$ cat src/rtl/ifetch_stage_pkg.sv
// Shared definitions for the instruction fetch stage: core constants, FSM states
// and the layout of a fetched-instruction queue entry.
package ifetch_stage_pkg;

   localparam int          XLEN       = 32;
   localparam int          ILEN_BYTES = 4;
   localparam logic [31:0] INSN_NOP   = 32'h0000_0013;

   typedef enum logic {
      RUN  = 1'b0,
      HALT = 1'b1
   } fetch_state_e;

   // 65-bit entry handed to decode: {fault, pc, instr}
   typedef struct packed {
      logic            fault;
      logic [XLEN-1:0] pc;
      logic [XLEN-1:0] instr;
   } fetch_entry_t;

   function automatic fetch_entry_t make_entry(input logic            fault,
                                               input logic [XLEN-1:0] pc,
                                               input logic [XLEN-1:0] instr);
      fetch_entry_t e;
      e.fault = fault;
      e.pc    = pc;
      e.instr = instr;
      return e;
   endfunction

endpackage

$ cat src/rtl/ifetch_stage_fetch_queue.sv
// Two-entry FIFO between fetch and decode; slot0 is always the head.
// A push and a pop may happen in the same cycle even when full; flush empties it.
module fetch_queue
   import ifetch_stage_pkg::*;
(
   input  logic         clk,
   input  logic         rst_n,
   input  logic         flush,
   input  logic         enq,
   input  fetch_entry_t enq_data,
   input  logic         deq,
   output fetch_entry_t head_data,
   output logic [1:0]   count
);

   fetch_entry_t slot0;
   fetch_entry_t slot1;
   logic         do_deq;
   logic         do_enq;

   assign do_deq    = deq && (count != 2'd0);
   assign do_enq    = enq && ((count != 2'd2) || do_deq);
   assign head_data = slot0;

   // Entries shift toward slot0 on a pop, so the head never needs a read pointer
   always_ff @(posedge clk or negedge rst_n) begin
      if (!rst_n) begin
         slot0 <= '0;
         slot1 <= '0;
         count <= 2'd0;
      end else if (flush) begin
         count <= 2'd0;
      end else begin
         case ({do_enq, do_deq})
            2'b11: begin
               if (count == 2'd1) begin
                  slot0 <= enq_data;
               end else begin
                  slot0 <= slot1;
                  slot1 <= enq_data;
               end
            end
            2'b10: begin
               if (count == 2'd0) begin
                  slot0 <= enq_data;
               end else begin
                  slot1 <= enq_data;
               end
               count <= count + 2'd1;
            end
            2'b01: begin
               slot0 <= slot1;
               count <= count - 2'd1;
            end
            default: begin
            end
         endcase
      end
   end

endmodule

$ cat src/rtl/ifetch_stage.sv
// Instruction fetch stage: owns the PC, reads a combinational imem and queues
// {pc, instr, fault} for decode; redirects flush the queue and retarget the PC.
module ifetch_stage
   import ifetch_stage_pkg::*;
#(
   parameter logic [31:0] RESET_PC   = 32'h0000_0000,
   parameter int unsigned IMEM_BYTES = 131072,
   parameter int unsigned QDEPTH     = 2
) (
   input  logic        clk,
   input  logic        rst_n,
   output logic [31:0] imem_addr,
   input  logic [31:0] imem_data,
   input  logic        redirect_valid,
   input  logic [31:0] redirect_pc,
   output logic        out_valid,
   input  logic        out_ready,
   output logic [31:0] out_pc,
   output logic [31:0] out_instr,
   output logic        out_fault
);

   localparam logic [31:0] LAST_PC = 32'(IMEM_BYTES - ILEN_BYTES);
   localparam logic [1:0]  QCAP    = 2'(QDEPTH);

   fetch_state_e state;
   fetch_state_e next_state;
   logic [31:0]  pc;
   logic [31:0]  next_pc;
   logic [1:0]   count;
   fetch_entry_t head;
   fetch_entry_t enq_data;
   logic         enq;
   logic         deq;
   logic         space;
   logic         pc_fault;

   assign imem_addr = pc;
   assign out_valid = (count != 2'd0);
   assign out_pc    = head.pc;
   assign out_instr = head.instr;
   assign out_fault = head.fault;

   assign deq      = out_valid && out_ready;
   assign space    = (count < QCAP) || deq;
   assign pc_fault = (pc[1:0] != 2'b00) || (pc > LAST_PC);

   always_ff @(posedge clk or negedge rst_n) begin
      if (!rst_n) begin
         state <= RUN;
         pc    <= RESET_PC;
      end else begin
         state <= next_state;
         pc    <= next_pc;
      end
   end

   // Redirect beats everything; a faulting PC is reported once as a NOP and then parks in HALT
   always_comb begin
      next_state = state;
      next_pc    = pc;
      enq        = 1'b0;
      enq_data   = make_entry(1'b0, pc, imem_data);
      if (redirect_valid) begin
         next_state = RUN;
         next_pc    = redirect_pc;
      end else if ((state == RUN) && space) begin
         enq = 1'b1;
         if (pc_fault) begin
            enq_data   = make_entry(1'b1, pc, INSN_NOP);
            next_state = HALT;
         end else begin
            next_pc = pc + 32'(ILEN_BYTES);
         end
      end
   end

   fetch_queue u_queue (
      .clk       (clk),
      .rst_n     (rst_n),
      .flush     (redirect_valid),
      .enq       (enq),
      .enq_data  (enq_data),
      .deq       (deq),
      .head_data (head),
      .count     (count)
   );

endmodule

$ cat config.mk
export PLATFORM = asap7
export DESIGN_NAME = ifetch_stage
export DESIGN_NICKNAME = d
export VERILOG_FILES = /design/src/rtl/ifetch_stage_pkg.sv /design/src/rtl/ifetch_stage_fetch_queue.sv /design/src/rtl/ifetch_stage.sv
export SDC_FILE = /design/constraint.sdc
export NUM_CORES = 1
export LEC_CHECK = 0
export BUFFER_PORTS_ARGS = -buffer_cell BUFx3_ASAP7_75t_R
export CAP_MARGIN = 20
export CORE_MARGIN = 1.5
export CORE_UTILIZATION = 57
export CORNER = BC
export CTS_CLUSTER_SIZE = 14
export DETAILED_ROUTE_END_ITERATION = 16
export PLACE_DENSITY = 0.87
export SLEW_MARGIN = 20
export SYNTH_ARGS = -nofsm -noshare
export SYNTH_HDL_FRONTEND = slang
export SYNTH_SLANG_ARGS = --single-unit
$ cat constraint.sdc
# times in ps, capacitances in fF
create_clock -name clk -period 260 [get_ports clk]
set_input_delay 13 -clock clk [delete_from_list [all_inputs] [get_ports clk]]
set_output_delay 13 -clock clk [all_outputs]
set_load 1 [all_outputs]
After elaboration in Yosys (flattened, before gate mapping). Index checks and enable logic that the tools add are counted.

Add/sub/neg operators: 3. Magnitude comparators: 2. Equality and inequality tests: 9. Muxes and demuxes: 18. Bitwise logic cells: 2. Reduce and logical (&&, ||, !) cells: 19.

Operators by type and width (count): $mux W65 (6); $pmux W65 S3 (1); $pmux W65 S2 (1); $mux W32 (3); $add A32 B3 Y32 const B (1); $gt A32 B17 Y1 const B (1); $reduce_bool A2 Y1 (5); $ne A2 B2 Y1 const B (4); $reduce_bool A3 Y1 (2); $mux W1 (5); $eq A2 B1 Y1 const B (2); $eq A2 B2 Y1 const B (2); $logic_and A1 B1 Y1 (4); $pmux W2 S2 (1); $reduce_and A2 Y1 (2); $reduce_and A4 Y1 (1); $logic_or A1 B1 Y1 (3); $reduce_and A3 Y1 (1); $add A2 B1 Y2 const B (1); $logic_not A2 Y1 (1); $lt A2 B2 Y1 const B (1); $mux W2 (1); $ne A2 B1 Y1 const B (1); $not A1 Y1 (2); $sub A2 B1 Y2 const B (1).

Bits in registers: 165. Bits of input ports: 68. Output and inout port bits: 98.

Longest topological paths before layout. Gate-level depths: netlist (run 1).

Word-level depth: 10. Mapped depth: 8.

Hierarchy. Synthesis (run 1) repeated with hierarchy kept, for this count alone.

Cell total of the unflattened synthesis: 1090. Area total of the unflattened synthesis: 144.940 um^2.

Modules (own cells, without submodules): fetch_queue (instances 1, cells an instance 818, area an instance 111.624 um^2, sequential area each 50.039 um^2); ifetch_stage (instances 1, cells an instance 272, area an instance 33.315 um^2, sequential area each 12.510 um^2).

Worst setup path before layout (run 1). No wires, ideal clock.

Path kind: register -> register. Start: reg pc[20], in the netlist imem_addr[20]. End: reg u_queue.slot0, in the netlist u_queue.head_data[25]. Arrival: 199.1 ps. Setup slack: 46.2 ps. Cell stages (with the launch flop): 9. Cell sequence: DFFASRHQNx1 > AND4x1 > AND3x1 > BUFx6f > AO221x2 > BUFx6f > BUFx6f > AO221x1 > OA21x2.

Cells in the longest elaborated chain, start to end: 6. Elaborated cells on any way between the ends: 7. Classes of those cells: order compare (1); mux (5); reduce/logical (1).

Ends and longest elaborated chain: start, declared (line ifetch_stage.sv:28) `logic [31:0] pc;`; start signal, assigned (line ifetch_stage.sv:54) `pc <= next_pc;`; $gt A32 B17 Y1 (*) (line ifetch_stage.sv:46) `assign pc_fault = (pc[1:0] != 2'b00) || (pc > LAST_PC);`; $logic_or A1 B1 Y1 (*) (line ifetch_stage.sv:46); $mux W65 (*) (line ifetch_stage.sv:69) `if (pc_fault) begin`; $mux W65 (*) (line ifetch_stage.sv:67) `end else if ((state == RUN) && space) begin`; $mux W65 (on tied branches) (line ifetch_stage_fetch_queue.sv:44, ifetch_stage_fetch_queue.sv:36); $pmux W65 S3 (*) (line ifetch_stage_fetch_queue.sv:34) `case ({do_enq, do_deq})`; end signal, assigned (line ifetch_stage_fetch_queue.sv:37) `slot0 <= enq_data;`; end signal, assigned (line ifetch_stage_fetch_queue.sv:39) `slot0 <= slot1;`; end signal, assigned (line ifetch_stage_fetch_queue.sv:45) `slot0 <= enq_data;`; end, declared (line ifetch_stage_fetch_queue.sv:16) `fetch_entry_t slot0;`.

Every way passes the cells marked *; elsewhere a longest branch is shown, timed or not. The select of a mux whose other input is x is not followed. A chain may end at the register's enable or synchronous reset.

Final worst setup path (run 1).
Start: reg pc[25], in the netlist imem_addr[25]. End: reg u_queue.slot1[23] in the netlist's numbering.

Cells in the longest elaborated chain, start to end: 6. Elaborated cells on any way between the ends: 7. Classes of those cells: order compare (1); mux (5); reduce/logical (1).

Ends and longest elaborated chain: $gt A32 B17 Y1 (*) (line ifetch_stage.sv:46); $logic_or A1 B1 Y1 (*) (line ifetch_stage.sv:46); $mux W65 (*) (line ifetch_stage.sv:69); $mux W65 (*) (line ifetch_stage.sv:67); $mux W65 (on tied branches) (line ifetch_stage_fetch_queue.sv:44, ifetch_stage_fetch_queue.sv:36); $pmux W65 S2 (*) (line ifetch_stage_fetch_queue.sv:34); end signal, assigned (line ifetch_stage_fetch_queue.sv:40) `slot1 <= enq_data;`; end signal, assigned (line ifetch_stage_fetch_queue.sv:47) `slot1 <= enq_data;`; end, declared (line ifetch_stage_fetch_queue.sv:17) `fetch_entry_t slot1;`.

Marks and branches as above.

==> results of run 1 <==
what timing repair did:
action / 4_1_cts / 5_1_grt
endpoints found under the hold margin: 128 / 0
setup buffers: 0 / 0
hold buffers: 206 / 0
metal layers:
metal	GRT usage (%)	up-vias	share of wire, %
M7	0	-	0
M4	3.12	132	15
M5	3.39	0	3.8
M1	-	3746	-
M2	25.7	5498	30
M3	25.4	1020	51
M6	0	0	0
cells in the mapped netlist:
cell type	n	area share (%)
OR3x1	7	0.49
NOR2x2	1	0.12
NAND3x1	1	0.13
OAI22x1	3	0.35
OA211x2	36	3.4
AO22x1	1	0.10
BUFx2	92	5.4
BUFx6f	6	0.70
XNOR2x2	10	1.3
TIEHIx1	1	0.035
AO21x1	123	8.6
AND2x2	28	2.0
INVx1	167	5.8
AND3x1	70	4.9
AO21x2	5	0.41
AO221x2	1	0.13
OAI21x1	2	0.19
AOI21x1	8	0.75
OA21x2	64	5.2
NAND2x1	46	3.2
OR2x2	3	0.21
OA22x2	2	0.23
AO31x2	3	0.56
OR4x1	1	0.082
AND4x1	12	0.98
BUFx3	4	0.28
DFFASRHQNx1	165	50
AND5x1	2	0.19
NOR3x1	3	0.38
AO221x1	29	3.4
NOR2x1	9	0.63
cells in the final DEF (no fill, tap or decap), types with 2 or more instances in the layout:
cell,n
AO21x2,6
BUFx2,206
AND2x2,28
XNOR2x2,10
AOI21x1,8
INVx3,5
NOR3x1,3
TIEHIx1,165
DFFASRHQNx1,165
BUFx6f,7
OAI22x1,3
AND3x1,70
AND4x1,12
AO221x1,29
AO31x2,3
OR2x2,3
OA21x2,64
OA22x2,2
BUFx10,16
INVx5,4
OAI21x1,2
INVx1,167
NAND2x1,45
NOR2x1,9
BUFx3,186
OR3x1,7
AND5x1,2
AO21x1,122
INVx4,3
OA211x2,36
registers in the layout, summed over array words and instances, names as in the netlist:
register           flops
u_queue.slot1         65
u_queue.count          2
imem_addr             32
state                  1
u_queue.head_data     65
final timing paths:
path | startpoint | endpoint | cells past startpoint
min in group asynchronous | rst_n | u_queue.slot1[23]$_DFFE_PN0P_ | 5
worst min-delay path | imem_data[4] | u_queue.slot1[4]$_DFFE_PN0P_ | 6
worst min register to register | u_queue.head_data[4]$_DFFE_PN0P_ | u_queue.head_data[4]$_DFFE_PN0P_ | 1
worst max-delay path | imem_addr[25]$_DFFE_PN0P_ | u_queue.slot1[23]$_DFFE_PN0P_ | 7
worst max register to register | imem_addr[25]$_DFFE_PN0P_ | u_queue.slot1[23]$_DFFE_PN0P_ | 7
max in group asynchronous | rst_n | u_queue.head_data[0]$_DFFE_PN0P_ | 5
where the power goes:
group,internal [W],switching [W]
Sequential,0.00128,0.000124
Combinational,0.000715,0.000601
Clock,0.000437,0.000397
critical path, stage by stage, from the launching register on:
cell and delay (ps):
DFFASRHQNx1 52, AND4x1 32, AND2x2 25, AO221x2 47, BUFx6f 27, AND3x1 20
BUFx2 14, AO21x1 11
final cells by class:
| cell class | count | area (sq um) |
|---|---|---|
| Multi-Input combinational cell | 470 | 47.4 |
| Clock buffer | 19 | 3.78 |
| Clock inverter | 13 | 1.39 |
| Tie cell | 165 | 7.22 |
| Sequential cell | 165 | 62.5 |
| Inverter | 167 | 7.30 |
| Timing Repair Buffer | 399 | 32.3 |
| Fill cell | 909 | 50.6 |
| Tap cell | 108 | 3.15 |
through the flow:
| step | cells | total power (W) | instance area [sq um] | util [%] |
|---|---|---|---|---|
| 5_1_grt | 1506 | 0.00366 | 165 | 76.5 |
| 3_5_place_dp | 1268 | 0.00266 | 145 | 67.2 |
| 6_report | 1506 | 0.00356 | 165 | 76.5 |
| 2_1_floorplan | 1069 | 0.00228 | 132 | - |
| 3_3_place_gp | 1268 | 0.00264 | 145 | 67.2 |
| 4_1_cts | 1506 | 0.00355 | 165 | 76.5 |
cells by family after synthesis:
logic type      synth area share [%]
compound gates                  23.3
xor+xnor                        1.28
buf+inv                         12.2
flops                           50.0
other cells                   0.0349
simple gates                    13.3
==> key figures, run 1 <==
STA
  – Worst-Margin Slew: 149 ps
  – Max Clk Rate: 4.03 GHz
  – Slew HR: 53.4%
  – Count of final hold-check violations: 0
  – Clock Skew: 4.44 ps
  – Period utilization: 95.5%
  – Setup Viol. Count Final: 0
  – Hold_ws: 2.35 ps
  – PnR worst setup slack: 11.6 ps
  – Tmin final: 248 ps
  – Max-slew violations: 0
  – Setup_tns: 0 ps
  – RSZ-0062 raised after global routing: false

Clocking
  – H-Tree Depth: 4
  – Insertion delay to the later sink of the worst-skew pair: 63 ps
  – TritonCTS Sinks: 165
  – CTS tree: done
  – Clock buffer count from CTS: 17
  – Clk root buf: BUFx4
  – # resized after CTS: 0
  – Clk buf depth: 2
  – Clk pin slew, worst setup/hold paths: 13 ps

Route
  – # DRC: 0
  – M3 WL: 1600 um
  – WL M2: 923 um
  – Vias: 10400
  – Drt first pass iters: 6
  – Number of antenna-violating nets in the routed design: 0
  – M4 wire len: 470 um
  – DRT iter0 DRCs: 266
  – WL final: 3110 um
  – WL/cell: 2.07 um
  – Via/cell ratio: 6.90

Synth
  – Avg Cell Area, Syn: 0.138 sq um
  – Syn Std Cell Area: 125 sq um
  – Number of synthesized register bits: 165
  – Seq/Total Area, Yosys: 50.0%
  – Yosys synthesis warning count: 1
  – Netlist cell types: 31
  – Mapped Cells: 905

Finish
  – Share of cells above drive strength 1: 41.9%
  – # diodes: 0
  – P&R area growth vs syn: 31.9%
  – Nets: 1453

Pwr
  – Total power divided by cell area: 21500 nW/um^2
  – Peak supply drop: 8100 uV
  – Leak: 80.8 nW

Floorplan
  – Site Rows: 54
  – Die ar.: 317 sq um
  – Die X: 17.8 um
  – Initial core utilization: 58.0%
  – # IOs: 166
  – Die H: 17.8 um
  – Core area: 216 sq um

Place
  – RD Place Congestion: 0.583
  – Port Buffers: 165
  – Worst slack, placed: 27.3 ps
  – DP HPWL: 1970 um

Global routing
  – Gr ovfl total: 0
  – Vias in the first global route: 9642
  – GRT Util Overall: 11.8%
  – First-pass GRT wire length: 4930 um
  – Largest net degree at the start of global routing: 66

Setup path
  – CP Max Fanout: 18
  – CP endpoint kind: register
  – Setup crit start kind: register
  – CP arrival: 296 ps
  – Critical Setup Path Class: register to register
  – Reg2Reg Setup Slack: 12 ps
  – Critical Path RT: 308 ps

Hold path
  – Worst min-delay path class: input port to register

Job
  – Max-cap violations: 0

Outcome
  – Status: finished, final reports clean
No activity file was read; power rests on OpenSTA's default activity.
==> run 2: changes to the inputs <==
- CORE_UTILIZATION: 57 -> 59
- CTS_BUF_LIST: default -> BUFx2_ASAP7_75t_R
- PLACE_DENSITY: 0.87 -> 0.89
==> key figures, run 2 (synthesis gave the netlist of run 1 again) <==
STA
  – Max-slew violations: 0 (unchanged)
  – RSZ-0062 raised after global routing: false (unchanged)
  – Setup_tns: 0 ps (unchanged)
  – Clock Skew: 5.52 ps (was 4.44 ps)
  – Slew HR: 40.8% (was 53.4%)
  – Hold_ws: 4.33 ps (was 2.35 ps)
  – Setup Viol. Count Final: 0 (unchanged)
  – Count of final hold-check violations: 0 (unchanged)
  – Max Clk Rate: 4.08 GHz (was 4.03 GHz)
  – Period utilization: 94.2% (was 95.5%)
  – Worst-Margin Slew: 189 ps (was 149 ps)
  – Tmin final: 245 ps (was 248 ps)

Finish
  – Non-Filler Instances: 1514 (was 1506)
  – Share of cells above drive strength 1: 42.3% (was 41.9%)
  – Most common cell after layout, fill and taps aside: BUFx2 (unchanged)
  – FF/Latch Area: 62.5 sq um (unchanged)
  – Post-layout util: 78.4% (was 76.5%)
  – # diodes: 0 (unchanged)
  – Most frequent cells in the layout: BUFx2 (235), BUFx3 (187), INVx1 (167), DFFASRHQNx1 (165), TIEHIx1 (165) (was BUFx2 (206), BUFx3 (186), INVx1 (167), DFFASRHQNx1 (165), TIEHIx1 (165))
  – Multi-input gate area: 47.4 sq um (unchanged)
  – Nets: 1465 (was 1453)
  – Fillers: 858 (was 909)
  – P&R area growth vs syn: 30.2% (was 31.9%)

Global routing
  – First-pass GRT wire length: 4970 um (was 4930 um)
  – Largest net degree at the start of global routing: 67 (was 66)
  – Gr ovfl total: 0 (unchanged)
  – Vias in the first global route: 9648 (was 9642)
  – GRT Util Overall: 12.6% (was 11.8%)

Clocking
  – TritonCTS Sinks: 165 (unchanged)
  – CTS tree: done (unchanged)
  – Clk buf depth: 2 (unchanged)
  – Clk root buf: BUFx2 (was BUFx4)
  – Insertion delay to the later sink of the worst-skew pair: 63 ps (about the same)
  – H-Tree Depth: 4 (unchanged)
  – Clock buffer count from CTS: 17 (unchanged)
  – Clk pin slew, worst setup/hold paths: 32 ps (was 13 ps)

Outcome
  – Status: finished, final reports clean (unchanged)

Setup path
  – Crit path largest cell delay: 56 ps (was 52 ps)
  – CP arrival: 294 ps (was 296 ps)
  – CP endpoint kind: register (unchanged)
  – Worst path cell trace: AND4x1 > AND2x2 > AO221x2 > BUFx6f > AND3x1 > BUFx2 > AO21x1 (unchanged)
  – CP Max Fanout: 46 (was 18)
  – CP max-delay cell: DFFASRHQNx1 (unchanged)
  – Crit-path leading delay family: simple AND/OR/NAND/NOR gates (unchanged)
  – Critical Setup Path Class: register to register (unchanged)
  – Critical Path RT: 309 ps (was 308 ps)
  – Setup crit start kind: register (unchanged)
  – Buf/Inv on CP: 2 (unchanged)

Route
  – Via/cell ratio: 7.00 (was 6.90)
  – DRT iter0 DRCs: 312 (was 266)
  – WL/cell: 2.11 um (was 2.07 um)
  – Number of antenna-violating nets in the routed design: 0 (unchanged)
  – WL final: 3200 um (was 3110 um)
  – M3 WL: 1610 um (was 1600 um)
  – M4 wire len: 533 um (was 470 um)
  – # DRC: 0 (unchanged)
  – Drt first pass iters: 4 (was 6)
  – WL M2: 901 um (was 923 um)
  – Vias: 10600 (was 10400)

Pwr
  – Peak supply drop: 5500 uV (was 8100 uV)
  – Leak: 78.4 nW (was 80.8 nW)
  – Tot Pwr: 0.00319 W (was 0.00356 W)
  – Total power divided by cell area: 19600 nW/um^2 (was 21500 nW/um^2)

Place
  – RD Place Congestion: 0.570 (was 0.583)
  – DP HPWL: 1940 um (was 1970 um)
  – Port Buffers: 165 (unchanged)
  – Placed insts: 1263 (was 1268)

Floorplan
  – Die X: 17.6 um (was 17.8 um)
  – Site Rows: 53 (was 54)
  – Core area: 208 sq um (was 216 sq um)
  – Die H: 17.6 um (was 17.8 um)
  – Die ar.: 308 sq um (was 317 sq um)
  – # IOs: 166 (unchanged)
  – Initial core utilization: 60.2% (was 58.0%)

Hold path
  – Worst min-delay path class: input port to register (unchanged)

Job
  – Max-cap violations: 0 (unchanged)
[run 2: cell count changes in the layout (fill, tap and decap cells not counted)]
| cell | previous run | this run |
|---|---|---|
| BUFx3 | 186 | 187 |
| BUFx8 | 1 | 0 |
| CKINVDCx6p67 | 1 | 0 |
| BUFx6f | 7 | 6 |
| BUFx12 | 1 | 0 |
| BUFx10 | 16 | 0 |
| BUFx4 | 1 | 0 |
| INVx3 | 5 | 4 |
| INVx4 | 3 | 2 |
| BUFx2 | 206 | 235 |
| INVx2 | 0 | 3 |
[run 2: metal layers]
metal  GRT usage [%]  vias to the layer above  part of all wire, %
M7                 0                        -                    0
M6                 0                        0                    0
M5              4.01                        2                  4.6
M4              3.72                      162                   17
M3              26.4                     1129                   50
M2              27.4                     5531                   28
M1                 -                     3768                    -
[run 2: report_power, final]
part	switching [W]	internal, W	total, W
clock	0.000352	0.000120	0.000472
combinational	0.000607	0.000715	0.00132
sequential	0.000123	0.00127	0.00140
total	0.00108	0.00211	0.00319
[run 2: worst paths after layout]
| check | cells past startpoint | to | slack [ps] | from |
|---|---|---|---|---|
| hold reg to reg | 1 | u_queue.head_data[4]$_DFFE_PN0P_ | 40 | u_queue.head_data[4]$_DFFE_PN0P_ |
| setup reg to reg | 7 | u_queue.slot1[30]$_DFFE_PN0P_ | 15 | imem_addr[24]$_DFFE_PN0P_ |
| min in group asynchronous | 6 | u_queue.head_data[57]$_DFFE_PN0P_ | 9 | rst_n |
| max in group asynchronous | 6 | imem_addr[22]$_DFFE_PN0P_ | 177 | rst_n |
| hold / removal | 6 | u_queue.slot1[21]$_DFFE_PN0P_ | 4 | imem_data[21] |
| setup / recovery | 7 | u_queue.slot1[30]$_DFFE_PN0P_ | 15 | imem_addr[24]$_DFFE_PN0P_ |
[run 2: per-stage QoR]
step | setup slack (ps) | cell area (sq um)
5_1_grt | 12.4 | 163
3_5_place_dp | 33.0 | 145
4_1_cts | 26.3 | 162
2_1_floorplan | 46.2 | 132
6_report | 15.2 | 163
3_3_place_gp | 37.3 | 145
[run 2: layout make-up]
class                   instances  share of cell area (%)
clock buffers                  17                   0.760
clock inverters                13                   0.644
inverters                     167                    4.48
multi-input cells             470                    29.1
flip-flops and latches        165                    38.4
well taps                     106                    1.90
tie cells                     165                    4.43
repair buffers                411                    20.3
[run 2: worst register-to-register path, delay by kind of cell (launching register included)]
kind,cells,stage delay (ps)
simple gates,3,99
flops,1,56
compound gates,2,40
buf+inv,2,37
[run 2: what timing repair did]
action,4_1_cts,5_1_grt
setup buffers,0,3
hold buffers,213,5
setup endpoints to repair,0,4
hold endpoints to repair,148,5
gates resized for setup,0,0
==> run 3: changes to the inputs <==
- BUFFER_PORTS_ARGS: -buffer_cell BUFx3_ASAP7_75t_R -> -buffer_cell BUFx2_ASAP7_75t_R
- CORE_UTILIZATION: 59 -> 53
- PLACE_DENSITY: 0.89 -> 0.85
- clock period: 260 -> 210 ps (I/O delays scaled with it)
==> key figures, run 3 (synthesis gave the netlist of run 1 again) <==
Floorplan
  – Core area: 232 sq um (was 208 sq um)
  – # IOs: 166 (unchanged)
  – Site Rows: 56 (was 53)
  – Die ar.: 337 sq um (was 308 sq um)
  – Die X: 18.4 um (was 17.6 um)
  – Die H: 18.4 um (was 17.6 um)
  – Initial core utilization: 54.0% (was 60.2%)

Route
  – WL final: 3300 um (was 3200 um)
  – Vias: 10900 (was 10600)
  – Via/cell ratio: 6.88 (was 7.00)
  – Number of antenna-violating nets in the routed design: 0 (unchanged)
  – # DRC: 0 (unchanged)
  – DRT iter0 DRCs: 274 (was 312)
  – Drt first pass iters: 4 (unchanged)
  – WL/cell: 2.08 um (was 2.11 um)

Pwr
  – Leak: 79.9 nW (was 78.4 nW)
  – Total power divided by cell area: 23700 nW/um^2 (was 19600 nW/um^2)
  – Peak supply drop: 8320 uV (was 5500 uV)

Hold path
  – WHS Endpoint: u_queue.head_data[0]$_DFFE_PN0P_ (was u_queue.slot1[21]$_DFFE_PN0P_)
  – Worst Hold Launch: imem_data[0] (was imem_data[21])
  – WHS Path Cells: 6 (unchanged)
  – Worst min-delay path class: input port to register (unchanged)

Setup path
  – R2R cell count: 7 (unchanged)
  – Capture point of the worst reg-to-reg path: u_queue.slot1[6]$_DFFE_PN0P_ (was u_queue.slot1[30]$_DFFE_PN0P_)
  – CP Max Fanout: 29 (was 46)
  – Critical Path RT: 259 ps (was 309 ps)
  – Critical Setup Path Class: register to register (unchanged)
  – Setup crit start kind: register (unchanged)
  – Worst R2R Start: imem_addr[31]$_DFFE_PN0P_ (was imem_addr[24]$_DFFE_PN0P_)
  – Reg2Reg Setup Slack: -4 ps (was 15 ps)
  – CP endpoint kind: register (unchanged)
  – CP arrival: 263 ps (was 294 ps)

STA
  – Setup Viol. Count Final: 6 (was 0)
  – Max Clk Rate: 4.68 GHz (was 4.08 GHz)
  – Max-slew violations: 0 (unchanged)
  – Worst-Margin Slew: 96.6 ps (was 189 ps)
  – RSZ-0062 raised after global routing: true (was false)
  – Clock Skew: 6.60 ps (was 5.52 ps)
  – PnR worst setup slack: -3.83 ps (was 15.2 ps)
  – Count of final hold-check violations: 0 (unchanged)
  – Period utilization: 102% (was 94.2%)
  – Slew HR: 69.8% (was 40.8%)
  – Tmin final: 214 ps (was 245 ps)

Clocking
  – Insertion delay to the later sink of the worst-skew pair: 63 ps (about the same)
  – TritonCTS Sinks: 165 (unchanged)
  – Clock buffer count from CTS: 17 (unchanged)
  – Clk root buf: BUFx2 (unchanged)
  – Clk buf depth: 2 (unchanged)
  – CTS tree: done (unchanged)
  – Clk pin slew, worst setup/hold paths: 34 ps (was 32 ps)
  – H-Tree Depth: 4 (unchanged)

Place
  – Post-Place Cell Area: 146 sq um (was 145 sq um)
  – Worst slack, placed: 10.9 ps (was 33.0 ps)
  – DP HPWL: 2070 um (was 1940 um)
  – Port Buffers: 165 (unchanged)
  – RD Place Congestion: 0.559 (was 0.570)

Outcome
  – Failing checks: setup timing
  – Status: complete, but fails checks (was finished, final reports clean)

Global routing
  – GRT Util Overall: 11.5% (was 12.6%)
  – Gr ovfl total: 0 (unchanged)
  – Vias in the first global route: 9961 (was 9648)
  – First-pass GRT wire length: 5120 um (was 4970 um)
  – Largest net degree at the start of global routing: 41 (was 67)

Finish
  – Final Cell Area: 167 sq um (was 163 sq um)
  – Nets: 1531 (was 1465)
  – P&R area growth vs syn: 33.7% (was 30.2%)
  – Most frequent cells in the layout: BUFx2 (425), INVx1 (166), DFFASRHQNx1 (165), TIEHIx1 (165), AO21x1 (122) (was BUFx2 (235), BUFx3 (187), INVx1 (167), DFFASRHQNx1 (165), TIEHIx1 (165))
  – Most common cell after layout, fill and taps aside: BUFx2 (unchanged)
  – # diodes: 0 (unchanged)
  – Share of cells above drive strength 1: 45.3% (was 42.3%)
  – Fillers: 947 (was 858)

Job
  – Max-cap violations: 0 (unchanged)
-- run 3: cell types whose count changed in the layout (fill, tap and decap cells not counted), sizes merged --
cell	before	now
CKINVDC	0	1
INV	180	181
BUF	428	494
-- run 3: final cells by class --
cell class / instances / area [sq um] / area share (%)
Tap cell: 112 / 3.27 / 1.95
Clock buffer: 17 / 1.24 / 0.741
Tie cell: 165 / 7.22 / 4.31
Inverter: 167 / 7.32 / 4.37
Sequential cell: 165 / 62.5 / 37.4
Clock inverter: 15 / 1.50 / 0.897
Timing Repair Buffer: 477 / 36.8 / 22.0
Multi-Input combinational cell: 470 / 47.5 / 28.4
-- run 3: per-layer routing --
metal	vias to the layer above	global-route usage [%]	wire (um)
M5	0	2.93	108
M2	5818	25.2	977
M7	-	0	0
M3	1089	24.2	1660
M6	0	0	0
M1	3902	-	-
M4	118	3.94	548
-- run 3: worst max-delay path: stages (launching register included) --
cell	delay, ps
DFFASRHQNx1	48
AND4x1	30
AND2x2	18
AO221x2	27
BUFx6f	21
AND3x1	21
BUFx2	13
AO21x1	11
-- run 3: what timing repair did --
action	in CTS	in global routing
gates resized for setup	0	8
hold endpoints to repair	225	20
setup buffers	0	8
hold buffers	230	14
endpoints found under the setup margin	0	23
-- run 3: stage by stage --
stage                     power [W]  hold WS (ps)  setup TNS, ps  std cells  utilization (%)
after CTS                   0.00392        0.0333              0       1564             71.3
after global routing        0.00409        0.0899          -12.5       1588             72.2
after floorplan             0.00282         -6.40          -34.6       1069                -
after global placement      0.00321          20.9              0       1302             62.8
final                       0.00397          3.27          -6.97       1588             72.2
after detailed placement    0.00323          20.0              0       1302             62.8
-- run 3: report_power, final --
| part | total [W] | switching, W | internal, W |
|---|---|---|---|
| Sequential | 0.00172 | 0.000138 | 0.00158 |
| Combinational | 0.00163 | 0.000776 | 0.000855 |
| Clock | 0.000620 | 0.000460 | 0.000160 |
| Total | 0.00397 | 0.00137 | 0.00259 |
-- run 3: how the worst max path moves through the flow --
stage | cells past startpoint | start | endpoint | slack (ps)
CTS | 7 | imem_addr[30]$_DFFE_PN0P_ | imem_addr[8]$_DFFE_PN0P_ | 3
global placement | 6 | u_queue.count[1]$_DFFE_PN0P_ | u_queue.slot1[56]$_DFFE_PN0P_ | 15
finish | 7 | imem_addr[31]$_DFFE_PN0P_ | u_queue.slot1[6]$_DFFE_PN0P_ | -4
floorplan | 8 | imem_addr[21]$_DFFE_PN0P_ | u_queue.head_data[25]$_DFFE_PN0P_ | -3
detailed placement | 6 | u_queue.count[1]$_DFFE_PN0P_ | u_queue.slot1[56]$_DFFE_PN0P_ | 11
global route | 7 | state$_DFFE_PN0P_ | u_queue.slot1[6]$_DFFE_PN0P_ | -5
